File: src/rtl/mag_pkg.sv
// Shared types and constants for the round-robin magnitude scheduler.
// Provides the round-robin winner search used by the arbiter.
package mag_pkg;

  typedef enum logic [1:0] {
    IDLE   = 2'd0,
    SQUARE = 2'd1,
    ROOT   = 2'd2,
    DONE   = 2'd3
  } state_t;

  localparam int OPW   = 8;
  localparam int SUMW  = 17;
  localparam int ROOTW = 9;

  // First set bit of valid at or after ptr+1, wrapping modulo n; ptr if none set.
  function automatic logic [2:0] rr_pick(input logic [7:0] valid,
                                         input logic [2:0] ptr,
                                         input int         n);
    logic [2:0] pick;
    int         idx;
    pick = ptr;
    for (int k = n; k >= 1; k--) begin
      idx = (int'(ptr) + k) % n;
      if (valid[3'(idx)]) pick = 3'(idx);
    end
    return pick;
  endfunction

endpackage

File: src/rtl/mag_sched_if.sv
// Request/response bundle between the requesters and the magnitude scheduler.
interface mag_sched_if #(
  parameter int N   = 4,
  parameter int IDW = 2
);
  import mag_pkg::*;

  logic [N-1:0]     req_valid;
  logic [N-1:0]     req_ready;
  logic [OPW*N-1:0] req_x;
  logic [OPW*N-1:0] req_y;
  logic             rsp_valid;
  logic             rsp_ready;
  logic [ROOTW-1:0] rsp_mag;
  logic [IDW-1:0]   rsp_id;

  modport master (
    output req_valid, req_x, req_y, rsp_ready,
    input  req_ready, rsp_valid, rsp_mag, rsp_id
  );

  modport slave (
    input  req_valid, req_x, req_y, rsp_ready,
    output req_ready, rsp_valid, rsp_mag, rsp_id
  );

endinterface

File: src/rtl/mag_isqrt_core.sv
// Bit-serial restoring integer square root: latches a 17-bit radicand on start,
// resolves one root bit per cycle MSB first, and pulses done with the 9-bit root.
module mag_isqrt_core
  import mag_pkg::*;
(
  input  logic             clk,
  input  logic             rst_n,
  input  logic             start,
  input  logic [SUMW-1:0]  radicand,
  output logic             done,
  output logic [ROOTW-1:0] root
);

  localparam int RADW = 2 * ROOTW;
  localparam int REMW = ROOTW + 1;

  logic             run;
  logic [3:0]       cnt;
  logic [RADW-1:0]  rad;
  logic [REMW-1:0]  rem;
  logic [ROOTW-1:0] root_q;
  logic [REMW+1:0]  rem_sh;
  logic [REMW+1:0]  trial;
  logic             fits;
  logic [REMW-1:0]  rem_nx;

  // Remainder never exceeds 2*root, so REMW bits hold it between steps.
  assign rem_sh = {rem, rad[RADW-1 -: 2]};
  assign trial  = {1'b0, root_q, 2'b01};
  assign fits   = (rem_sh >= trial);
  assign rem_nx = fits ? REMW'(rem_sh - trial) : rem_sh[REMW-1:0];
  assign root   = root_q;

  always_ff @(posedge clk or negedge rst_n) begin
    if (!rst_n) begin
      run  <= 1'b0;
      cnt  <= '0;
      done <= 1'b0;
    end else begin
      done <= run && (cnt == 4'd0);
      if (start) begin
        run <= 1'b1;
        cnt <= 4'(ROOTW - 1);
      end else if (run) begin
        if (cnt == 4'd0) run <= 1'b0;
        else             cnt <= cnt - 4'd1;
      end
    end
  end

  always_ff @(posedge clk) begin
    if (start) begin
      rad    <= RADW'(radicand);
      rem    <= '0;
      root_q <= '0;
    end else if (run) begin
      rad    <= {rad[RADW-3:0], 2'b00};
      rem    <= rem_nx;
      root_q <= {root_q[ROOTW-2:0], fits};
    end
  end

endmodule

File: src/rtl/mag_sched.sv
// Round-robin front end sharing one iterative magnitude engine among N requesters:
// arbitration, operand capture, sequencing and the response handshake.
module mag_sched
  import mag_pkg::*;
#(
  parameter int N   = 4,
  parameter int IDW = 2
) (
  input  logic       clk,
  input  logic       rst_n,
  mag_sched_if.slave bus,
  output logic       busy
);

  state_t           state;
  state_t           state_nx;
  logic [IDW-1:0]   ptr;
  logic [IDW-1:0]   win;
  logic [IDW-1:0]   id_cap;
  logic [OPW-1:0]   x_sel;
  logic [OPW-1:0]   y_sel;
  logic [OPW-1:0]   x_cap;
  logic [OPW-1:0]   y_cap;
  logic [SUMW-1:0]  sum;
  logic             any_valid;
  logic             accept;
  logic             core_start;
  logic             core_done;
  logic [ROOTW-1:0] core_root;
  logic [ROOTW-1:0] mag_q;
  logic [IDW-1:0]   rsp_id_q;

  assign any_valid = |bus.req_valid;
  assign win       = IDW'(rr_pick(8'(bus.req_valid), 3'(ptr), N));
  assign accept    = |(bus.req_valid & bus.req_ready);

  // Grant is only offered in IDLE and never while reset is held.
  always_comb begin
    bus.req_ready = '0;
    if (state == IDLE && rst_n && any_valid) bus.req_ready[win] = 1'b1;
  end

  always_comb begin
    x_sel = '0;
    y_sel = '0;
    for (int i = 0; i < N; i++) begin
      if (IDW'(i) == win) begin
        x_sel = bus.req_x[i*OPW +: OPW];
        y_sel = bus.req_y[i*OPW +: OPW];
      end
    end
  end

  always_comb begin
    state_nx = state;
    case (state)
      IDLE:    if (accept) state_nx = SQUARE;
      SQUARE:  state_nx = ROOT;
      ROOT:    if (core_done) state_nx = DONE;
      DONE:    if (bus.rsp_ready) state_nx = IDLE;
      default: state_nx = IDLE;
    endcase
  end

  always_ff @(posedge clk or negedge rst_n) begin
    if (!rst_n) begin
      state    <= IDLE;
      ptr      <= IDW'(N - 1);
      mag_q    <= '0;
      rsp_id_q <= '0;
    end else begin
      state <= state_nx;
      if (accept) ptr <= win;
      if (state == ROOT && core_done) begin
        mag_q    <= core_root;
        rsp_id_q <= id_cap;
      end
    end
  end

  always_ff @(posedge clk) begin
    if (accept) begin
      x_cap  <= x_sel;
      y_cap  <= y_sel;
      id_cap <= win;
    end
  end

  // SQUARE cycle: full-width sum of squares handed to the root engine.
  assign sum        = SUMW'(x_cap) * SUMW'(x_cap) + SUMW'(y_cap) * SUMW'(y_cap);
  assign core_start = (state == SQUARE);

  mag_isqrt_core u_core (
    .clk      (clk),
    .rst_n    (rst_n),
    .start    (core_start),
    .radicand (sum),
    .done     (core_done),
    .root     (core_root)
  );

  assign bus.rsp_valid = (state == DONE);
  assign bus.rsp_mag   = mag_q;
  assign bus.rsp_id    = rsp_id_q;
  assign busy          = (state != IDLE);

endmodule

File: src/flat_wrapper.sv
// flat-port wrapper written by rule: the top's interface ports become plain ports
module mag_sched_flat import mag_pkg::*;
#(
  parameter int N   = 4,
  parameter int IDW = 2
)
  (clk, rst_n, busy, bus_req_valid, bus_req_x, bus_req_y, bus_rsp_ready, bus_req_ready, bus_rsp_valid, bus_rsp_mag, bus_rsp_id);
  mag_sched_if #(.N(N), .IDW(IDW)) bus_i ();
  input  logic clk;
  input  logic rst_n;
  output logic busy;
  input wire logic [$bits(bus_i.req_valid)-1:0] bus_req_valid;
  input wire logic [$bits(bus_i.req_x)-1:0] bus_req_x;
  input wire logic [$bits(bus_i.req_y)-1:0] bus_req_y;
  input wire logic [$bits(bus_i.rsp_ready)-1:0] bus_rsp_ready;
  output wire logic [$bits(bus_i.req_ready)-1:0] bus_req_ready;
  output wire logic [$bits(bus_i.rsp_valid)-1:0] bus_rsp_valid;
  output wire logic [$bits(bus_i.rsp_mag)-1:0] bus_rsp_mag;
  output wire logic [$bits(bus_i.rsp_id)-1:0] bus_rsp_id;
  assign bus_i.req_valid = bus_req_valid;
  assign bus_i.req_x = bus_req_x;
  assign bus_i.req_y = bus_req_y;
  assign bus_i.rsp_ready = bus_rsp_ready;
  assign bus_req_ready = bus_i.req_ready;
  assign bus_rsp_valid = bus_i.rsp_valid;
  assign bus_rsp_mag = bus_i.rsp_mag;
  assign bus_rsp_id = bus_i.rsp_id;
  mag_sched #(.N(N), .IDW(IDW)) u_core (.clk(clk), .rst_n(rst_n), .bus(bus_i), .busy(busy));
endmodule
File: config.mk
export PLATFORM = ihp-sg13g2
export DESIGN_NAME = mag_sched_flat
export DESIGN_NICKNAME = d
export VERILOG_FILES = /design/src/rtl/mag_pkg.sv /design/src/rtl/mag_sched_if.sv /design/src/rtl/mag_isqrt_core.sv /design/src/rtl/mag_sched.sv /design/src/flat_wrapper.sv
export SDC_FILE = /design/constraint.sdc
export NUM_CORES = 1
export LEC_CHECK = 0
export BUFFER_PORTS_ARGS = -buffer_cell sg13g2_buf_4
export CAP_MARGIN = 20
export CORE_MARGIN = 20
export CORE_UTILIZATION = 64
export DETAILED_ROUTE_END_ITERATION = 6
export PLACE_DENSITY = 0.9
export SYNTH_ARGS = -nofsm -noshare
export SYNTH_HDL_FRONTEND = slang
export SYNTH_HIERARCHICAL = 1
export SYNTH_SLANG_ARGS = --single-unit
File: constraint.sdc
create_clock -name clk -period 6.6 [get_ports clk]
set_input_delay 0.99 -clock clk [delete_from_list [all_inputs] [get_ports clk]]
set_output_delay 0.99 -clock clk [all_outputs]
set_load 0.01 [all_outputs]
File: ihp-sg13g2_excerpts/config.mk
# From ihp-sg13g2/config.mk (excerpt)
# The design's config.mk overrides what is set with ?=.
export DONT_USE_CELLS += \
sg13g2_lgcp_1 \
sg13g2_sighold \
sg13g2_slgcp_1 \
sg13g2_dfrbp_2
export IO_PLACER_V ?= Metal2
export IO_PLACER_H ?= Metal3
export CORE_MARGIN ?= 17.5
export PLACE_DENSITY ?= 0.65
export MIN_ROUTING_LAYER    ?= Metal2
export MAX_ROUTING_LAYER    ?= Metal5
File: ihp-sg13g2_excerpts/tech.lef
# From ihp-sg13g2/lef/sg13g2_tech.lef (excerpt)
LAYER Metal2
  TYPE ROUTING ;
  DIRECTION VERTICAL ;
  PITCH 0.48 ;
  WIDTH 0.20 ;
END Metal2
LAYER Metal3
  TYPE ROUTING ;
  DIRECTION HORIZONTAL ;
  PITCH 0.42 ;
  WIDTH 0.20 ;
END Metal3
LAYER Metal4
  TYPE ROUTING ;
  DIRECTION VERTICAL ;
  PITCH 0.48 ;
  WIDTH 0.20 ;
END Metal4
LAYER Metal5
  TYPE ROUTING ;
  DIRECTION HORIZONTAL ;
  PITCH 0.42 ;
  WIDTH 0.20 ;
END Metal5
# From ihp-sg13g2/lef/sg13g2_stdcell.lef (excerpt)
SITE CoreSite
  CLASS CORE ;
  SIZE 0.48 BY 3.78 ;
END CoreSite
File: ihp-sg13g2_excerpts/setRC.tcl
# From ihp-sg13g2/setRC.tcl (excerpt)
# Resistance in kohm and capacitance in pF, per um of wire. Final timing uses extracted values instead.
set_layer_rc -layer Metal2 -resistance 2.53519E-03 -capacitance 1.69121E-04
set_layer_rc -layer Metal3 -resistance 1.54329E-03 -capacitance 1.82832E-04
set_layer_rc -layer Metal4 -resistance 6.31424E-04 -capacitance 1.66454E-04
set_layer_rc -layer Metal5 -resistance 6.84051E-04 -capacitance 8.57431E-05
set_wire_rc -signal -resistance 2.07259E-03 -capacitance 1.73072E-04
set_wire_rc -clock -resistance 2.48603E-03 -capacitance 1.44812E-04
File: ihp-sg13g2_excerpts/cells.lib
/* Parts of the Liberty data used for synthesis and timing (excerpt, values as in the source).
   Cells: for some kinds of gate, the type with the most instances after synthesis (run 1). Some
   cells of the worst setup path after layout (run 1) are included. Delay tables are given for some
   arcs of that path. Of an arc's conditions, only those that set its delay on the path are kept.
   Everything else is left out. */
/* ihp-sg13g2/lib/sg13g2_stdcell_typ_1p20V_25C.lib */
library (sg13g2_stdcell_typ_1p20V_25C) {
  delay_model : table_lookup;
  capacitive_load_unit (1,pf);
  leakage_power_unit : "1pW";
  time_unit : "1ns";
  voltage_unit : "1V";
  nom_temperature : 25;
  nom_voltage : 1.2;
  operating_conditions (sg13g2_stdcell_typ_1p20V_25C) {
    process : 1;
    temperature : 25;
    voltage : 1.2;
  }
  lu_table_template (TIMING_DELAY_7x7ds1) {
    variable_1 : input_net_transition;
    variable_2 : total_output_net_capacitance;
  }
  cell (sg13g2_a21oi_1) {
    area : 9.072;
    cell_leakage_power : 114.477;
    pin (Y) {
      direction : "output";
      function : "!((A1*A2)+B1)";
      max_capacitance : 0.3;
    }
    pin (A1) {
      direction : "input";
      capacitance : 0.00301392;
    }
    pin (A2) {
      direction : "input";
      capacitance : 0.00304949;
    }
    pin (B1) {
      direction : "input";
      capacitance : 0.00287829;
    }
  }
  cell (sg13g2_a221oi_1) {
    area : 14.5152;
    pin (Y) {
      direction : "output";
      function : "!((A1*A2)+(B1*B2)+C1)";
      max_capacitance : 0.3;
      timing () {
        related_pin : "C1";
        timing_sense : negative_unate;
        timing_type : combinational;
        when : "(!A1 * !A2 * B1 * !B2)";
        cell_fall (TIMING_DELAY_7x7ds1) {
          index_1 ("0.0186, 0.0966, 0.174, 0.3294, 0.6408, 1.263, 2.5074");
          index_2 ("0.001, 0.0234, 0.039, 0.0648, 0.108, 0.18, 0.3");
          values ( \
            "0.0251661, 0.0766591, 0.111326, 0.168722, 0.264718, 0.424709, 0.691215", \
            "0.0502462, 0.123242, 0.160686, 0.219104, 0.315089, 0.474931, 0.74202", \
            "0.0637931, 0.158347, 0.202122, 0.265656, 0.364101, 0.52419, 0.790467", \
            "0.0815354, 0.211204, 0.267073, 0.344023, 0.454387, 0.620766, 0.887927", \
            "0.104704, 0.288325, 0.364567, 0.465874, 0.603414, 0.796157, 1.0811", \
            "0.132301, 0.394867, 0.504128, 0.643297, 0.830224, 1.07615, 1.41609", \
            "0.161733, 0.529665, 0.689672, 0.893531, 1.15271, 1.49212, 1.93593" \
          );
        }
      }
    }
    pin (A1) {
      direction : "input";
      capacitance : 0.00296655;
    }
    pin (A2) {
      direction : "input";
      capacitance : 0.00300247;
    }
    pin (B1) {
      direction : "input";
      capacitance : 0.00292453;
    }
    pin (B2) {
      direction : "input";
      capacitance : 0.00302059;
    }
    pin (C1) {
      direction : "input";
      capacitance : 0.0028559;
    }
  }
  cell (sg13g2_and2_1) {
    area : 9.072;
    pin (X) {
      direction : "output";
      function : "(A*B)";
      max_capacitance : 0.3;
      timing () {
        related_pin : "A";
        timing_sense : positive_unate;
        timing_type : combinational;
        cell_rise (TIMING_DELAY_7x7ds1) {
          index_1 ("0.0186, 0.0966, 0.174, 0.3294, 0.6408, 1.263, 2.5074");
          index_2 ("0.001, 0.0234, 0.039, 0.0648, 0.108, 0.18, 0.3");
          values ( \
            "0.0662975, 0.135082, 0.178785, 0.250414, 0.370133, 0.569514, 0.901405", \
            "0.0984872, 0.168245, 0.211872, 0.283658, 0.403311, 0.603293, 0.934841", \
            "0.119611, 0.190195, 0.234048, 0.305842, 0.425474, 0.624939, 0.957404", \
            "0.149466, 0.222967, 0.266575, 0.337999, 0.457728, 0.657588, 0.989787", \
            "0.189275, 0.270038, 0.31354, 0.384691, 0.503639, 0.703789, 1.03538", \
            "0.24278, 0.336912, 0.380839, 0.4522, 0.570777, 0.769751, 1.10164", \
            "0.314294, 0.430414, 0.478318, 0.550556, 0.670703, 0.870141, 1.2022" \
          );
        }
      }
    }
    pin (A) {
      direction : "input";
      capacitance : 0.00254256;
    }
    pin (B) {
      direction : "input";
      capacitance : 0.00253612;
    }
  }
  cell (sg13g2_nand2_1) {
    area : 7.2576;
    cell_leakage_power : 81.2456;
    pin (Y) {
      direction : "output";
      function : "!(A*B)";
      max_capacitance : 0.3;
    }
    pin (A) {
      direction : "input";
      capacitance : 0.00288593;
    }
    pin (B) {
      direction : "input";
      capacitance : 0.00297812;
    }
  }
  cell (sg13g2_o21ai_1) {
    area : 9.072;
    cell_leakage_power : 126.64;
    pin (Y) {
      direction : "output";
      function : "!((A1+A2)*B1)";
      max_capacitance : 0.3;
    }
    pin (A1) {
      direction : "input";
      capacitance : 0.00337155;
    }
    pin (A2) {
      direction : "input";
      capacitance : 0.0033406;
    }
    pin (B1) {
      direction : "input";
      capacitance : 0.00320963;
    }
  }
  cell (sg13g2_xnor2_1) {
    area : 14.5152;
    cell_leakage_power : 194.767;
    pin (Y) {
      direction : "output";
      function : "!(A^B)";
      max_capacitance : 0.3;
    }
    pin (A) {
      direction : "input";
      capacitance : 0.00562179;
    }
    pin (B) {
      direction : "input";
      capacitance : 0.00508831;
    }
  }
}
Word-level counts from Yosys, hierarchy flattened
Cells that the tools add are included.

Register bits after elaboration: 76. Input bits: 71. Output and inout port bits: 17. Word-level logic and storage cells: 103.

Add/subtract/negate cells: 7. Multiply operators: 2. Order comparisons: 7. Eq/ne operators: 10. Mux-type cells: 40. Bitwise logic cells: 5. Reductions and logical operators: 18.

Operator list (number): $mux 8 (8); $mux 17 (2); $mul 8x8->16 (2); $lt 3x5->1 const B (4); $add 16x16->17 (1); $mux 4 (4); $mux 2 (7); $bmux 1 s3 (4); $ge 12x11->1 (1); $mux 1 (12); $mux 10 (1); $sub 10x10->10 (1); $pmux 2 s4 (1); $reduce_or 2->1 (4); $reduce_or 4->1 (2); $logic_and 1x1->1 (5); $add 2x1->2 const B (2); $add 2x2->2 const B (2); $and 1x1->1 const A (4); $and 4x4->4 (1); $eq 2x2->1 const A (2); $eq 2x2->1 const B (2); $logic_not 2->1 (2); $logic_not 4->1 (1); 11 further kinds (14).

Longest topological paths before layout
Gate-level depths: netlist (run 1).

Depth in word-level cells: 19. Gate-level depth with buffers: 27. Depth with buffers taken out: 19.

By module
The synthesis (run 1) kept the hierarchy.

Modules (own cells, without submodules): mag_sched (times used 1, cells an instance 950, area an instance 11627.5 sq um, sequential area each 1616.6 sq um); mag_isqrt_core (times used 1, cells an instance 321, area an instance 4661.1 sq um, sequential area each 2106.5 sq um).

Worst setup path after synthesis (run 1)
OpenSTA, ideal clock, no wires.

Kind: reg-to-reg. Start: reg u_core.y_cap[1]. End: reg u_core.u_core.rad[15]. Library setup time: 0.128 ns. Arrival: 2.966 ns. Required time: 6.472 ns. Setup slack: 3.506 ns. Cell stages (with the launch flop): 25. Buffers on the path: 6. Clock period less this slack: 3.094 ns. Path through: dfrbpq_1 > buf_16 > buf_8 > buf_1 > a22oi_1 > or3_1 > xnor2_1 > xnor2_1 > mux2_1 > mux2_1 > xor2_1 > xnor2_1 > xor2_1 > a21oi_1 > or4_1 > buf_4 > a221oi_1 > buf_2 > or3_1 > buf_8 > a22oi_1 > o21ai_1 > xnor2_1 > nand2_1 > o21ai_1.

Word-level cells in the longest chain between the ends: 3.

RTL lines: start, declared (RTL line mag_sched.sv:23) `logic [OPW-1:0] y_cap;`; start signal, assigned (RTL line mag_sched.sv:84) `y_cap <= y_sel;`; $mul 8x8->16 (RTL line mag_sched.sv:90) `assign sum = SUMW'(x_cap) * SUMW'(x_cap) + SUMW'(y_cap) * SUMW'(y_cap);`; $add 16x16->17 (RTL line mag_sched.sv:90); net u_core.sum[15] (RTL line mag_sched.sv:24) `logic [SUMW-1:0] sum;`; $mux 17 (RTL line mag_isqrt_core.sv:52) `if (start) begin`; end signal, assigned (RTL line mag_isqrt_core.sv:53) `rad <= RADW'(radicand);`; end signal, assigned (RTL line mag_isqrt_core.sv:57) `rad <= {rad[RADW-3:0], 2'b00};`; end, declared (RTL line mag_isqrt_core.sv:19) `logic [RADW-1:0] rad;`.

The timed path passes the listed nets, and every way through them passes these cells. A chain may end at the register's enable or synchronous reset.

Worst setup path in the final report (run 1)
Start: reg u_core.y_cap[3]. End: reg u_core.u_core.rad[15].

Same word-level chain as after synthesis.

Cells and area after synthesis (run 1), for the excerpt's cell types
Instances and area: nand2_1 (number 154, area of all instances 1117.7 sq um); o21ai_1 (number 132, area of all instances 1197.5 sq um); a21oi_1 (number 99, area of all instances 898.1 sq um); xnor2_1 (number 91, area of all instances 1320.9 sq um); and2_1 (number 51, area of all instances 462.7 sq um); a221oi_1 (number 22, area of all instances 319.3 sq um); other types (35) (number 722, area of all instances 10972.4 sq um); all cells (number 1271, area of all instances 16288.6 sq um).

Worst setup path after layout (run 1), arc by arc
With extracted wires. A load is pins plus wire; the timer also models wire resistance, so a delay can differ from the table's value at that load.

Kind: reg-to-reg. Launch clock arrival: 0.2816 ns.

Arcs: dfrbpq_1 (pins CLK to Q, transitions rise to rise, wire delay to the input 0.0000 ns, input slew 0.0268 ns, load capacitance 0.0152 pF, arc delay 0.2015 ns); buf_1 (pins A to X, transitions rise to rise, wire delay to the input 0.0001 ns, input slew 0.0698 ns, load capacitance 0.0408 pF, arc delay 0.1859 ns); buf_1 (pins A to X, transitions rise to rise, wire delay to the input 0.0008 ns, input slew 0.1713 ns, load capacitance 0.0362 pF, arc delay 0.2056 ns); buf_1 (pins A to X, transitions rise to rise, wire delay to the input 0.0004 ns, input slew 0.1534 ns, load capacitance 0.0420 pF, arc delay 0.2158 ns); and2_1 (pins A to X, transitions rise to rise, wire delay to the input 0.0020 ns, input slew 0.1765 ns, load capacitance 0.0209 pF, arc delay 0.1825 ns); a221oi_1 (pins C1 to Y, transitions rise to fall, wire delay to the input 0.0002 ns, input slew 0.0967 ns, load capacitance 0.0077 pF, arc delay 0.0721 ns); a22oi_1 (pins A2 to Y, transitions fall to rise, wire delay to the input 0.0001 ns, input slew 0.1065 ns, load capacitance 0.0274 pF, arc delay 0.2524 ns); or3_1 (pins C to X, transitions rise to rise, wire delay to the input 0.0006 ns, input slew 0.2575 ns, load capacitance 0.0039 pF, arc delay 0.1418 ns); a21o_1 (pins A2 to X, transitions rise to rise, wire delay to the input 0.0000 ns, input slew 0.0352 ns, load capacitance 0.0069 pF, arc delay 0.1104 ns); nand3b_1 (pins B to Y, transitions rise to fall, wire delay to the input 0.0001 ns, input slew 0.0426 ns, load capacitance 0.0378 pF, arc delay 0.2885 ns); o21ai_1 (pins A2 to Y, transitions fall to rise, wire delay to the input 0.0007 ns, input slew 0.3274 ns, load capacitance 0.0046 pF, arc delay 0.1724 ns); a22oi_1 (pins B2 to Y, transitions rise to fall, wire delay to the input 0.0000 ns, input slew 0.1267 ns, load capacitance 0.0036 pF, arc delay 0.0790 ns); a21o_2 (pins B1 to X, transitions fall to fall, wire delay to the input 0.0000 ns, input slew 0.0676 ns, load capacitance 0.0134 pF, arc delay 0.1581 ns); o21ai_1 (pins A1 to Y, transitions fall to rise, wire delay to the input 0.0001 ns, input slew 0.0448 ns, load capacitance 0.0164 pF, arc delay 0.1849 ns); a221oi_1 (pins A2 to Y, transitions rise to fall, wire delay to the input 0.0001 ns, input slew 0.1920 ns, load capacitance 0.0071 pF, arc delay 0.1479 ns); or4_1 (pins B to X, transitions fall to fall, wire delay to the input 0.0001 ns, input slew 0.1050 ns, load capacitance 0.0171 pF, arc delay 0.2727 ns); a221oi_1 (pins B2 to Y, transitions fall to rise, wire delay to the input 0.0002 ns, input slew 0.0891 ns, load capacitance 0.0208 pF, arc delay 0.3115 ns); or3_1 (pins B to X, transitions rise to rise, wire delay to the input 0.0002 ns, input slew 0.3152 ns, load capacitance 0.0185 pF, arc delay 0.2156 ns); a22oi_1 (pins A2 to Y, transitions rise to fall, wire delay to the input 0.0002 ns, input slew 0.0872 ns, load capacitance 0.0051 pF, arc delay 0.0932 ns); o21ai_1 (pins A2 to Y, transitions fall to rise, wire delay to the input 0.0000 ns, input slew 0.0984 ns, load capacitance 0.0065 pF, arc delay 0.1290 ns); xnor2_1 (pins A to Y, transitions rise to rise, wire delay to the input 0.0000 ns, input slew 0.1064 ns, load capacitance 0.0042 pF, arc delay 0.1164 ns); nand2_1 (pins B to Y, transitions rise to fall, wire delay to the input 0.0000 ns, input slew 0.0705 ns, load capacitance 0.0038 pF, arc delay 0.0640 ns); o21ai_1 (pins B1 to Y, transitions fall to rise, wire delay to the input 0.0000 ns, input slew 0.0544 ns, load capacitance 0.0019 pF, arc delay 0.0405 ns).

Arrival: 4.1294 ns. Required time: 6.7827 ns. Setup slack: 2.6533 ns.

==> results.toml, run 1 <==
[yosys]
synth_comb_area_leader = "simple AND/OR/NAND/NOR gates"
syn_inst = 1271
yosys.area_share.simple_pct = 29.03
yosysWarnings = 5
ys_seq_elements = 76
ys.flop_type = "dfrbpq_1"
muxShareOfSynthArea_pct = 8.978
netlist_area_um2 = 16290
synth_top_area_share_pct = 22.86
yosysTopAreaCell = "dfrbpq_1"
synth_cell_types = 41
synthTopCellsByArea = "dfrbpq_1 23%, xnor2_1 8.1%, o21ai_1 7.4%"
synth_compound_area_share_pct = 19.13
synthXorXnorAreaFrac_pct = 11.67
yosysSeqAreaShare_pct = 22.86
syn_area_per_cell_um2 = 12.82

[clocking]
ctsHoldBuffers = 0
cts_setup_buffers = 0
post_cts_resized = 0
cts_buffers = 17
path_clk_slew_ns = 0.03
h-tree-depth = 4
clk_path_buf_depth = 2
cts_root_buffer = "buf_8"
cts.sinks = 76
cts_tree = "built"
clock_latency_ns = 0.31

[layout]
syn2layout_area_growth_pct = 12.29
antennaDiodeCount = 0
fill_cells = 1138
final_layout_size_suffix_gt1_share_pct = 8.186
finalNetCount = 1486
multi_input_area_um2 = 11210
seq_area_um2 = 3723

[worst_setup_path]
start_kind = "flop"
cpMaxStageDelayCell = "a221oi_1"
ff2ff_setup_slack_ns = 2.65
reg2reg_depth = 22
crit_fanout = 8
r2r_end = "u_core/u_core/rad[15]$_DFFE_PP_"
worstSetupPathType = "reg2reg"
crit_required_ns = 6.78
crit_top_cell = "o21ai_1"
slowest_delay_ns = 0.31
cpLargestDelayFamily = "compound AO/OA/AOI/OAI gates"
arrival_ns = 4.13
cp.buffers_inverters = 3
r2r_start = "u_core/y_cap[3]$_DFFE_PP_"
crit_path_cell_trace = "buf_1 -> buf_1 -> buf_1 -> and2_1 -> a221oi_1 -> a22oi_1 -> or3_1 -> a21o_1 -> nand3b_1 -> o21ai_1 -> a22oi_1 -> a21o_2 -> o21ai_1 -> a221oi_1 -> or4_1 -> a221oi_1 -> or3_1 -> a22oi_1 -> o21ai_1 -> xnor2_1 -> nand2_1 -> o21ai_1"
worstSetupEndpointType = "flop"

[hold_path]
hp-start = "u_core/id_cap[1]$_DFFE_PP_"
hp-class = "reg2reg"
min_to = "u_core/id_cap[1]$_DFFE_PP_"
whs_path_depth = 2

[place]
place_ws_ns = 2.783
port_buffers = 87
place_congestion = 0.6435
post-dp-hpwl_mm = 27.81

[sta]
slew_headroom_pct = 79.75
setup_tns_ns = 0
rsz0062_at_grt = "false"
setup_viol = 0
clock_skew_ns = 0.02670
timing.fmax_mhz = 253.4
maxSlewViolCount = 0
finalWorstSetupSlack_ns = 2.653
period_minus_slack_ns = 3.947
hold_viol_final = 0
drv_fanout = 1
tightest_slew_ns = 0.5079
fin_crit_sh_pct = 59.80

[routing]
wl_per_cell_um = 24.49
drt_wl_total_mm = 34.70
vias_per_cell = 6.704
first_pass_iters = 5
num_vias = 9500
drt_iter0_drc = 789
detail-route-antenna-nets = 0
route.detailed.drc = 0

[die]
io_pins = 88
start_util_pct = 65.96
coreArea_um2 = 24700
rows = 41
die-area_um2 = 39820
nWellTaps = 0
dieHeight_um = 199.5
die_w_um = 199.5

[flow_run]
maxCapViolCount = 0

[global_routing]
grt_max_degree = 17
grt_pass1_vias = 8766
grt_pass1_wl_mm = 54.94
grt-ovfl-total = 0
grt_use_total_pct = 11.53
antenna_found_initial = 0

[outcome]
violations = "max-fanout violations"
status = "finished with violations"
cells in the final DEF (no fill, tap or decap), drive strengths merged:
cell type and instances:
a21oi 100, or4 8, a22oi 28, and3 6, or2 17, or3 16
mux2 47, nor2 73, buf 194, nor2b 24, xnor2 91, nand3b 9
dfrbpq 76, nor4 15, nand2b 48, nand3 42, inv 54, and4 11
xor2 40, a221oi 22, nor3 38, mux4 16, o21ai 132, and2 52
nand2 156, a21o 30, nand4 17, tiehi 55
state kept, by name, indices dropped and copies added, names as in the netlist:
name and cells:
u_core/y_cap 8, u_core/ptr 2, u_core/u_core/cnt 4, u_core/bus.rsp_id 2
u_core/u_core/done 1, u_core/u_core/rad 18, u_core/x_cap 8, u_core/u_core/rem 10
u_core/state 2, u_core/id_cap 2, u_core/u_core/run 1, u_core/bus.rsp_mag 9
u_core/u_core/root 9
per-stage QoR:
| step | hold slack (ns) | cell area (um^2) | std cells | utilization [%] |
|---|---|---|---|---|
| CTS | 0.2898 | 18290 | 1417 | 74.06 |
| detailed placement | 0.2810 | 17520 | 1396 | 70.94 |
| finish | 0.2885 | 18290 | 1417 | 74.06 |
| global route | 0.3075 | 18290 | 1417 | 74.06 |
| floorplan | 0.2623 | 16670 | 1324 | - |
| global placement | 0.2749 | 17520 | 1396 | 70.94 |
worst reg2reg max path, stage delays in order, from the launching register on:
cell and delay, ns:
dfrbpq_1 0.20, buf_1 0.19, buf_1 0.21, buf_1 0.22
and2_1 0.18, a221oi_1 0.07, a22oi_1 0.25, or3_1 0.14
a21o_1 0.11, nand3b_1 0.29, o21ai_1 0.17, a22oi_1 0.08
a21o_2 0.16, o21ai_1 0.18, a221oi_1 0.15, or4_1 0.27
a221oi_1 0.31, or3_1 0.22, a22oi_1 0.09, o21ai_1 0.13
xnor2_1 0.12, nand2_1 0.06, o21ai_1 0.04
worst max-delay path by stage:
stage / from / to / slack (ns) / depth (start not counted)
6_report: u_core/y_cap[3]$_DFFE_PP_ / u_core/u_core/rad[15]$_DFFE_PP_ / 2.65 / 22
5_1_grt: u_core/y_cap[0]$_DFFE_PP_ / u_core/u_core/rad[14]$_DFFE_PP_ / 2.38 / 22
4_1_cts: u_core/y_cap[3]$_DFFE_PP_ / u_core/u_core/rad[15]$_DFFE_PP_ / 2.74 / 22
3_5_place_dp: u_core/y_cap[2]$_DFFE_PP_ / u_core/u_core/rad[15]$_DFFE_PP_ / 2.78 / 22
3_3_place_gp: u_core/y_cap[0]$_DFFE_PP_ / u_core/u_core/rad[15]$_DFFE_PP_ / 2.92 / 22
2_1_floorplan: u_core/y_cap[1]$_DFFE_PP_ / u_core/u_core/rad[15]$_DFFE_PP_ / 3.51 / 24
cell families (layout without fill, tap and decap cells):
| family | Yosys count | after routing |
|---|---|---|
| other cells | 2 | 55 |
| flops | 76 | 76 |
| compound gates | 312 | 312 |
| xor+xnor | 131 | 131 |
| buf+inv | 155 | 248 |
| mux | 63 | 63 |
| simple gates | 532 | 532 |
per-layer routing:
layer | vias up | track usage, % | routed length (um)
Metal4 | 10 | 0.4154 | 2431
Metal5 | - | 0 | 32
Metal3 | 470 | 17.67 | 14990
Metal2 | 4322 | 29.37 | 17250
Metal1 | 4698 | - | -
synthesized netlist by cell type (2+ instances only):
library cell	n
tiehi	2
buf_2	24
mux2_1	47
nand2_1	154
a22oi_1	28
nand4_1	17
buf_4	11
a21o_1	29
a221oi_1	22
nand2b_1	48
nor2b_1	24
or3_2	2
and2_1	51
nand3_1	42
inv_1	50
nor3_2	2
and4_1	11
nor3_1	36
buf_8	9
or3_1	14
or4_1	8
a21oi_1	99
or2_1	16
nor4_1	14
dfrbpq_1	76
nor2_1	72
o21ai_1	132
nand3b_1	9
xor2_1	40
nand2_2	2
mux4_1	16
xnor2_1	91
and3_1	6
buf_1	60
final cells by class:
type / count / area share [%]
Multi-Input combinational cell: 1038 / 61.28
Sequential cell: 76 / 20.36
Timing Repair Buffer: 177 / 10.48
Clock buffer: 17 / 4.097
Tie cell: 55 / 2.182
Inverter: 50 / 1.488
Clock inverter: 4 / 0.1190
Power of run 1 is left out: the tool's default activity adds up to more than one toggle a clock period on the data nets, which glitch-free logic cannot reach.
==> run 2, diff against run 1 <==
--- a/config.mk
+++ b/config.mk
@@ -5,12 +5,13 @@
 export SDC_FILE = /design/constraint.sdc
 export NUM_CORES = 1
 export LEC_CHECK = 0
+export ABC_AREA = 1
 export BUFFER_PORTS_ARGS = -buffer_cell sg13g2_buf_4
 export CAP_MARGIN = 20
 export CORE_MARGIN = 20
-export CORE_UTILIZATION = 64
+export CORE_UTILIZATION = 56
 export DETAILED_ROUTE_END_ITERATION = 6
-export PLACE_DENSITY = 0.9
+export PLACE_DENSITY = 0.85
 export SYNTH_ARGS = -nofsm -noshare
 export SYNTH_HDL_FRONTEND = slang
 export SYNTH_HIERARCHICAL = 1
==> constraint.sdc (replaced) <==
create_clock -name clk -period 3.17 [get_ports clk]
set_input_delay 0.4755 -clock clk [delete_from_list [all_inputs] [get_ports clk]]
set_output_delay 0.4755 -clock clk [all_outputs]
set_load 0.01 [all_outputs]
==> results.toml, run 2 <==
[clocking]
ctsHoldBuffers = 0
cts_tree = "built"
cts_buffers = 17
clock_latency_ns = 0.31
clk_path_buf_depth = 2
cts.sinks = 76
cts_root_buffer = "buf_8"
h-tree-depth = 4
path_clk_slew_ns = 0.03

[yosys]
yosysTopAreaCell = "dfrbpq_1"
yosysMostFrequentCell = "nand2_1"
yosysWarnings = 5
synthTopCellsByArea = "dfrbpq_1 28%, nand2_1 10%, xnor2_1 8.9%"
synth_cell_types = 34
syn_inst = 1091
syn_area_per_cell_um2 = 12.26
yosysSeqAreaShare_pct = 27.84
synth_top_area_share_pct = 27.84
synth_common_cells = "189 x nand2_1, 131 x inv_1, 82 x xnor2_1"
netlist_area_um2 = 13370
ys_seq_elements = 76
ys.flop_type = "dfrbpq_1"

[worst_setup_path]
arrival_ns = 3.33
worstSetupEndpointType = "flop"
crit_fanout = 5
slowest_delay_ns = 0.23
worstSetupPathType = "reg2reg"
start_kind = "flop"
crit_top_cell = "nand2_2"
cpMaxStageDelayCell = "dfrbpq_2"
crit_required_ns = 3.35

[routing]
first_pass_iters = 5
wl_metal3_mm = 11.51
vias_per_cell = 5.604
num_vias = 7279
drt_iter0_drc = 388
route.detailed.drc = 0
routed.top_layer = "Metal5"
drt_wl_total_mm = 25.65
wl_per_cell_um = 19.75
wl_metal2_mm = 13.31
wl_metal4_um = 793
detail-route-antenna-nets = 0

[sta]
setup_tns_ns = 0
drv_fanout = 1
maxSlewViolCount = 0
setup_viol = 0
period_minus_slack_ns = 3.157
hold_viol_final = 0
slew_headroom_pct = 85.69
timing.fmax_mhz = 316.7
clock_skew_ns = 0.01804
tightest_slew_ns = 0.3587
fin_crit_sh_pct = 99.60
rsz0062_at_grt = "true"

[layout]
stdcell_area_um2 = 15940
antennaDiodeCount = 0
final_cell_mix = "181 x nand2_1, 135 x inv_1, 87 x buf_4"
final_common_cell = "nand2_1"
layout.cells.non_filler = 1299
final_layout_size_suffix_gt1_share_pct = 14.40
largest_register = "u_core/u_core/rad"
reg.largest.list = "u_core/u_core/rad x18, u_core/u_core/rem x10"
syn2layout_area_growth_pct = 19.18
largest_reg_flops = 18
finalNetCount = 1368

[place]
place_inst = 1255
place_area_um2 = 14930
post-dp-hpwl_mm = 20.79
port_buffers = 87
place_congestion = 0.6014

[hold_path]
hp-class = "reg2reg"

[die]
nWellTaps = 0
die_w_um = 194.5
io_pins = 88
start_util_pct = 57.41
rows = 40
coreArea_um2 = 23300
dieHeight_um = 194.5
die-area_um2 = 37850

[global_routing]
grt_use_total_pct = 8.999
grt-ovfl-total = 0
grt_pass1_vias = 7125
antenna_found_initial = 0
grt_pass1_wl_mm = 41.67
grt_max_degree = 17

[flow_run]
maxCapViolCount = 0

[outcome]
violations = "max-fanout violations"
status = "finished with violations"
## run 2: kinds of logic (layout without fill, tap and decap cells)
group | Yosys count | after routing | share of synthesized area [%]
buffers and inverters | 176 | 331 | 9.918
and+or+nand+nor | 461 | 461 | 28.49
AOI/OAI and AO/OA | 219 | 219 | 16.35
other | 2 | 55 | 0.1085
xor gates and xnor gates | 148 | 148 | 16.06
muxes | 9 | 9 | 1.221
DFF | 76 | 76 | 27.84
## run 2: worst paths after layout
kind,slack [ns],cells past startpoint,from,endpoint
setup / recovery,0.01,36,u_core/y_cap[7]$_DFFE_PP_,u_core/u_core/rad[15]$_DFFE_PP_
hold / removal,0.29,2,u_core/u_core/rad[0]$_SDFFCE_PN0P_,u_core/u_core/rad[0]$_SDFFCE_PN0P_
setup reg to reg,0.01,36,u_core/y_cap[7]$_DFFE_PP_,u_core/u_core/rad[15]$_DFFE_PP_
hold reg to reg,0.29,2,u_core/u_core/rad[0]$_SDFFCE_PN0P_,u_core/u_core/rad[0]$_SDFFCE_PN0P_
max in group asynchronous,2.10,4,rst_n,u_core/u_core/run$_DFF_PN0_
min in group asynchronous,0.38,1,rst_n,u_core/bus.rsp_mag[1]$_DFFE_PN0P_
## run 2: stage by stage
step | utilization (%) | hold slack [ns] | setup slack [ns]
finish | 68.42 | 0.2918 | 0.01272
floorplan | - | 0.2626 | 0.2158
global placement | 64.07 | 0.2785 | 0.1282
global route | 68.42 | 0.3086 | -0.2261
detailed placement | 64.07 | 0.2837 | -0.04362
CTS | 67.52 | 0.2918 | 0.001972
## run 2: critical path, delay by kind of cell, from the launching register on
family                    cells  cell delay, ns
DFF                           1            0.23
xor gates and xnor gates      6            0.91
and+or+nand+nor              20            1.21
buffers and inverters         6            0.34
AOI/OAI and AO/OA             4            0.36
## run 2: timing repair
item,4_1_cts,5_1_grt
setup endpoints to repair,2,6
endpoints found under the hold margin,0,0
pin swaps,5,28
setup buffers,2,21
resized for setup,7,17
## run 2: final cells by class
| type | instances | area, um^2 |
|---|---|---|
| Sequential cell | 76 | 3741 |
| Clock inverter | 4 | 21.77 |
| Multi-Input combinational cell | 837 | 8359 |
| Fill cell | 1197 | 7357 |
| Timing Repair Buffer | 171 | 1883 |
| Tie cell | 55 | 399.2 |
| Inverter | 139 | 785.6 |
| Clock buffer | 17 | 749.3 |
## run 2: layer usage
metal   global-route usage (%)  vias to the layer above
Metal1                       -                     3939
Metal2                   22.04                     3180
Metal3                   14.75                      156
Metal4                       0                        4
Metal5                       0                        -
Power of run 2 is left out for the same reason.
